--- src/rtl/alu_bus_sequencer.sv ---
// rtl/alu_bus_sequencer.sv - steps one ALU transaction across the raddr/waddr/action bus fields
module alu_bus_sequencer #(
  parameter logic [4:0] IDLE_ADDR = 5'b00000
) (
  input  logic       clk3,
  input  logic       rsthold,
  input  logic       start,
  input  logic [2:0] opsel,
  input  logic [4:0] src_raddr,
  input  logic [4:0] dst_waddr,
  input  logic [1:0] pre_action,
  input  logic       post_sru,
  output logic [4:0] raddr,
  output logic [4:0] waddr,
  output logic [3:0] action,
  output logic       t34,
  output logic       busy,
  output logic       done
);

  // Address 11000 is ALU B when written and ALU Y when read.
  localparam logic [4:0] ALU_REG = 5'b11000;

  typedef enum logic [2:0] {
    S_IDLE,
    S_PRE,
    S_LOADB,
    S_OP,
    S_STORE,
    S_POST
  } state_t;

  state_t     state;
  state_t     state_nxt;
  logic [1:0] phase;
  logic       accept;
  logic       finish;
  logic       pre_valid;

  // Transaction parameters captured at acceptance so later input changes are ignored.
  logic [2:0] op_q;
  logic [4:0] src_q;
  logic [4:0] dst_q;
  logic       pre_cll_q;
  logic       sru_q;

  // Only CPL (01) and CLL (10) produce a PRE step; 11 is reserved and behaves as none.
  assign pre_valid = (pre_action == 2'b01) || (pre_action == 2'b10);

  // Strobe window is closed for the first half of every step and always while idle.
  assign t34  = (state == S_IDLE) | ~phase[1];
  assign busy = (state != S_IDLE);

  // State, phase and done pulse registers.
  always_ff @(posedge clk3 or posedge rsthold) begin
    if (rsthold) begin
      state <= S_IDLE;
      phase <= 2'd0;
      done  <= 1'b0;
    end else begin
      state <= state_nxt;
      if ((state_nxt != state) || (state == S_IDLE)) begin
        phase <= 2'd0;
      end else begin
        phase <= phase + 2'd1;
      end
      done <= finish;
    end
  end

  // Capture the request fields when a start is accepted.
  always_ff @(posedge clk3 or posedge rsthold) begin
    if (rsthold) begin
      op_q      <= 3'd0;
      src_q     <= 5'd0;
      dst_q     <= 5'd0;
      pre_cll_q <= 1'b0;
      sru_q     <= 1'b0;
    end else if (accept) begin
      op_q      <= opsel;
      src_q     <= src_raddr;
      dst_q     <= dst_waddr;
      pre_cll_q <= pre_action[1];
      sru_q     <= post_sru;
    end
  end

  // Next-state selection and per-step bus field decode; fields depend on state only.
  always_comb begin
    state_nxt = state;
    accept    = 1'b0;
    finish    = 1'b0;
    raddr     = IDLE_ADDR;
    waddr     = IDLE_ADDR;
    action    = 4'b0000;
    case (state)
      S_IDLE: begin
        if (start) begin
          accept    = 1'b1;
          state_nxt = pre_valid ? S_PRE : S_LOADB;
        end
      end
      S_PRE: begin
        action = pre_cll_q ? 4'b0010 : 4'b0001;
        if (phase == 2'd3) state_nxt = S_LOADB;
      end
      S_LOADB: begin
        raddr = src_q;
        waddr = ALU_REG;
        if (phase == 2'd3) state_nxt = S_OP;
      end
      S_OP: begin
        raddr = {2'b10, op_q};
        if (phase == 2'd3) state_nxt = S_STORE;
      end
      S_STORE: begin
        raddr = ALU_REG;
        waddr = dst_q;
        if (phase == 2'd3) begin
          if (sru_q) begin
            state_nxt = S_POST;
          end else begin
            state_nxt = S_IDLE;
            finish    = 1'b1;
          end
        end
      end
      S_POST: begin
        action = 4'b0111;
        if (phase == 2'd3) begin
          state_nxt = S_IDLE;
          finish    = 1'b1;
        end
      end
      default: state_nxt = S_IDLE;
    endcase
  end

endmodule

--- config.mk ---
export PLATFORM = ihp-sg13g2
export DESIGN_NAME = alu_bus_sequencer
export DESIGN_NICKNAME = d
export VERILOG_FILES = /design/src/rtl/alu_bus_sequencer.sv
export SDC_FILE = /design/constraint.sdc
export NUM_CORES = 1
export LEC_CHECK = 0
export ABC_AREA = 1
export BUFFER_PORTS_ARGS = -buffer_cell sg13g2_buf_2
export CAP_MARGIN = 20
export CORE_AREA = 30 30 93 96
export CTS_CLUSTER_DIAMETER = 100
export DETAILED_ROUTE_END_ITERATION = 10
export DIE_AREA = 0 0 123 126
export MAX_ROUTING_LAYER = Metal4
export PLACE_DENSITY_LB_ADDON = 0.15
export SYNTH_ARGS = -nofsm -noshare
export SYNTH_HDL_FRONTEND = slang
export SYNTH_SLANG_ARGS = --single-unit
export TNS_END_PERCENT = 30
--- constraint.sdc ---
create_clock -name clk3 -period 1.5 [get_ports clk3]
set_input_delay 0.225 -clock clk3 [delete_from_list [all_inputs] [get_ports clk3]]
set_output_delay 0.225 -clock clk3 [all_outputs]
set_load 0.01 [all_outputs]
* Word-level counts from Yosys, hierarchy flattened
Cells that the tools add are included.
Operators by class: add/subtract/negate cells 1, eq/ne operators 9, mux-type cells 20, bitwise logic cells 2, reduce and logical (&&, ||, !) cells 4
Operator list (number):
- 2-to-1 mux 3 bit | 7
- case mux 3 bit (6 select lines) | 1
- case mux 5 bit (3 select lines) | 1
- case mux 5 bit (2 select lines) | 1
- == test 3 x 2 -> 1 bit, second input constant | 2
- == test 3 bit, second input constant | 2
- 2-to-1 mux 2 bit | 3
- case mux 3 bit (2 select lines) | 1
- 2-to-1 mux 1 bit | 5
- == test 2 bit, second input constant | 2
- == test 3 x 1 -> 1 bit, second input constant | 1
- logical NOT 3 bit | 1
- inequality test 3 bit | 1
- nonzero test 3 bit | 1
- adder 2 x 1 -> 2 bit, second input constant | 1
- == test 2 x 1 -> 1 bit, second input constant | 1
- logical OR 1 bit | 2
- case mux 1 bit (2 select lines) | 1
- NOT 1 bit | 1
- OR 1 bit | 1
Storage, ports and cells: register bits 21, output and inout bits 17

* Longest topological paths before layout
depth in word-level cells 8, gate-level depth with buffers 10, depth with buffers taken out 10

* Least setup slack after synthesis
No wires, ideal clock.
kind reg-to-reg, start point register state[0], end point register phase[1], data arrival time 0.805 ns, data required time 1.382 ns, path slack 0.577 ns, cell stages (with the launch flop) 10, path buffers 1, period minus slack after synthesis 0.923 ns, cells stage by stage dfrbpq_1 inv_8 nand3_1 nor2b_2 buf_8 nand2b_2 nand2_2 nand2_2 nand2_2 nor2b_1
Between the ends: longest elaborated chain between the ends 5, elaborated cells between the ends (all ways) 16, classes of those cells 6 x eq/ne; 8 x mux; 2 x reduce/logical
RTL lines:
- from (decl) | RTL line 33 | state_t state;
- from (signal assigned) | RTL line 61 | state <= state_nxt;
- == test 3 bit (tied with other cells) | RTL line 96 | case (state)
- case mux 3 bit (6 select lines) (*) | RTL line 96
- named net state_nxt[0] | RTL line 34 | state_t state_nxt;
- inequality test 3 bit (*) | RTL line 62 | if ((state_nxt != state) || (state == S_IDLE)) begin
- logical OR 1 bit (*) | RTL line 62
- 2-to-1 mux 2 bit (*) | RTL line 62
- to (signal assigned) | RTL line 65 | phase <= phase + 2'd1;
- to (decl) | RTL line 35 | logic [1:0] phase;
The timed path passes the listed nets; every way through them passes the cells marked *. A chain may end at the register's enable or synchronous reset.

* Final worst setup path
start point register state[1], end point output raddr[0]
Between the ends: longest elaborated chain between the ends 2, elaborated cells between the ends (all ways) 4, classes of those cells 3 x eq/ne; 1 x mux
RTL lines:
- == test 3 bit / == test 3 x 2 -> 1 bit (equally long branches) | RTL line 96
- case mux 5 bit (3 select lines) (*) | RTL line 96
- to (decl) | RTL line 13 | output logic [4:0] raddr,
Every way passes the cells marked *; elsewhere a longest branch is shown, timed or not.

==> impl_metrics.ini <==
[clock_tree]
ctsResizeCount = 0
cts.path.max_buffers = 2
postCtsHoldBufs = 0
htree_levels = 2
cts_made_buffers = 5
cts_tree = done
cts.reportedPaths.clkPinSlew_ns = 0.07
postCtsSetupBuffers = 0
insertion_delay_ns = 0.20
cts_root_buf = buf_2
cts_sinks = 21

[yosys]
ys_warn_count = 1
netlist_area_sq_um = 1940
synthCells = 122
synth_most_common_cell = nand2_1
synth_area_leaders = dfrbpq_1 53%, nand2_1 11%, o21ai_1 8.9%, inv_1 4.5%, mux2_1 3.7%
yosys_register_bits = 21
synth_ff_type = dfrbpq_1
synth_fp_nets = 141
synthDistinctLibCells = 21
synth_commonest_cells = 30 x nand2_1, 21 x dfrbpq_1, 19 x o21ai_1, 16 x inv_1, 6 x nor2_1
synth_top_cell_by_area = dfrbpq_1
yosysTopAreaCellShare_pct = 53.1
seq_area_frac_synth_pct = 53.1
syn_avg_cell_area_sq_um = 15.9

[floorplan]
io_pins = 36
die_h_um = 126
die_width_um = 123
initial_core_util_pct = 48.3
design.core.area_sq_um = 4010
num_rows = 17
n_tap_cell = 0
die_area_sq_um = 15500

[global_routing]
grt_pass1_vias = 949
overflow = 0
track_usage_pct = 5.16
grt_max_degree = 9
grt_pass1_wl_mm = 6.11
antenna_found_initial = 0

[pwr]
switching_share_pct = 28.1
power_frac_seq_pct = 58.6
power_mw = 2.01
peakVddDrop_v = 0.00538
power_frac_comb_pct = 31.6
powerDensity_nw_per_um2 = 879
p_sw_mw = 0.565
power.leakage_nw = 115
power.internal_mw = 1.44
clockPowerShare_pct = 9.8

[final_layout]
fillers = 252
insertedDiodeCount = 0
area_delta_synth_final_pct = 17.8
final_layout_size_suffix_gt1_share_pct = 28.7
nNetsFinal = 185

[drt]
totalWireLength_mm = 4.05
drt_first_pass_iters = 4
drt-initial-drc-count = 15
vias_per_cell = 5.33
route.detailed.drc = 0
wl_per_cell_um = 24.3
metal2_length_mm = 2.19
routed-via-count = 890
wl_metal3_mm = 1.79
drtAntennaViolNets = 0
wl_metal4_um = 69

[sta]
finalHoldViolations = 0
rsz0062_at_grt = no
max-slew-margin-rel_pct = 90.7
fmax_ghz = 0.755
drv_fanout = 0
setup_viol = 0
setup_tns_ns = 0
fin_crit_sh_pct = 88.3
tightest_slew_ns = 0.233
period_minus_slack_ns = 1.32
slew_viol_final = 0
fin_skew_ns = 0.00621

[setup_path]
crit_chain = nand2_1 > inv_1 > nand2_1 > o21ai_1 > buf_2
cp-end-kind = primary output
cp.arrival_ns = 1.10
cpMostUsedCell = nand2_1
start_kind = register
critical_path_class = register to primary output
crit_fanout = 6
slowest_delay_ns = 0.24
slowest_stage = dfrbpq_1
cp.required_ns = 1.27

[placement]
portBuffers = 34
dp_hpwl_mm = 3.33
gp_congestion = 0.632

[outcome]
status = finished clean

[worst_hold_path]
hold_class = primary input to register

[job]
cap_violations = 0
-- power groups by stage --
stage               clock network, mW  registers, mW  logic (mW)
global placement                    0           1.18       0.633
finish                          0.196           1.18       0.635
floorplan                           0           1.17       0.457
global route                    0.220           1.19       0.716
detailed placement                  0           1.19       0.641
CTS                             0.200           1.18       0.647
-- worst paths after layout --
path	start	end	slack, ns	cells after the start
max	state[1]	raddr[0]	0.18	5
min	dst_waddr[1]	dst_q[1]	0.18	3
max reg2reg	state[0]	src_q[0]	0.38	7
min reg2reg	dst_q[1]	dst_q[1]	0.31	2
max in group asynchronous	rsthold	state[2]	0.82	3
min in group asynchronous	rsthold	src_q[3]	0.38	2
-- final cells by class --
type	instances	area, sq um	area share [%]
clock buffer	5	45.4	1.99
clock inverter	3	16.3	0.715
inverter	19	127	5.56
multi-input combinational	77	697	30.5
sequential	21	1030	45.1
tie	1	7.26	0.318
timing repair buffer	41	361	15.8
-- worst max-delay path, delay by kind of cell (launching register included) --
family / cells / cell delay, ns
AOI/OAI and AO/OA: 1 / 0.14
DFF: 1 / 0.24
buffers and inverters: 2 / 0.19
and+or+nand+nor: 2 / 0.33
-- sequential cells by signal, summed over array words and instances (netlist names) --
| register | cells |
|---|---|
| pre_cll_q | 1 |
| done | 1 |
| state | 3 |
| phase | 2 |
| op_q | 3 |
| sru_q | 1 |
| src_q | 5 |
| dst_q | 5 |
-- cell families after synthesis --
family	Yosys count	share of synthesized area, %
muxes	4	3.75
and+or+nand+nor	50	20.9
AOI/OAI and AO/OA	21	9.83
buffers and inverters	23	10.6
other	1	0.375
xor gates and xnor gates	2	1.50
DFF	21	53.1
-- cell usage in the layout (no fill, tap or decap) --
| cell type | Yosys | routed |
|---|---|---|
| nand2_1 | 30 | 30 |
| nor3_1 | 1 | 1 |
| dfrbpq_1 | 21 | 21 |
| inv_4 | 2 | 2 |
| buf_1 | 1 | 6 |
| a21oi_1 | 2 | 2 |
| tielo | 1 | 1 |
| o21ai_1 | 19 | 19 |
| nand2_2 | 3 | 3 |
| nand2b_2 | 1 | 1 |
| xor2_1 | 1 | 1 |
| nand4_1 | 1 | 1 |
| nor2_1 | 6 | 6 |
| nor2b_1 | 2 | 2 |
| mux2_1 | 4 | 4 |
| inv_1 | 16 | 19 |
| nand3_1 | 5 | 5 |
| xnor2_1 | 1 | 1 |
| inv_8 | 1 | 1 |
| buf_2 | 0 | 40 |
| nor2b_2 | 1 | 1 |
-- per-stage QoR --
stage / utilization [%] / instance area, sq um / hold WS [ns] / setup slack, ns / std cells
floorplan: - / 1940 / 0.279 / 0.577 / 122
global placement: 55.4 / 2220 / 0.290 / 0.422 / 159
detailed placement: 55.4 / 2220 / 0.293 / 0.394 / 159
CTS: 56.9 / 2280 / 0.175 / 0.157 / 167
global route: 56.9 / 2280 / 0.162 / 0.0653 / 167
finish: 56.9 / 2280 / 0.183 / 0.175 / 167
-- per-layer routing --
| layer | global-route usage (%) | part of all wire, % |
|---|---|---|
| Metal4 | 0 | 1.7 |
| Metal3 | 5.90 | 44 |
| Metal2 | 9.35 | 54 |
| Metal5 | - | 0 |
No activity file was read; power rests on OpenSTA's default activity.
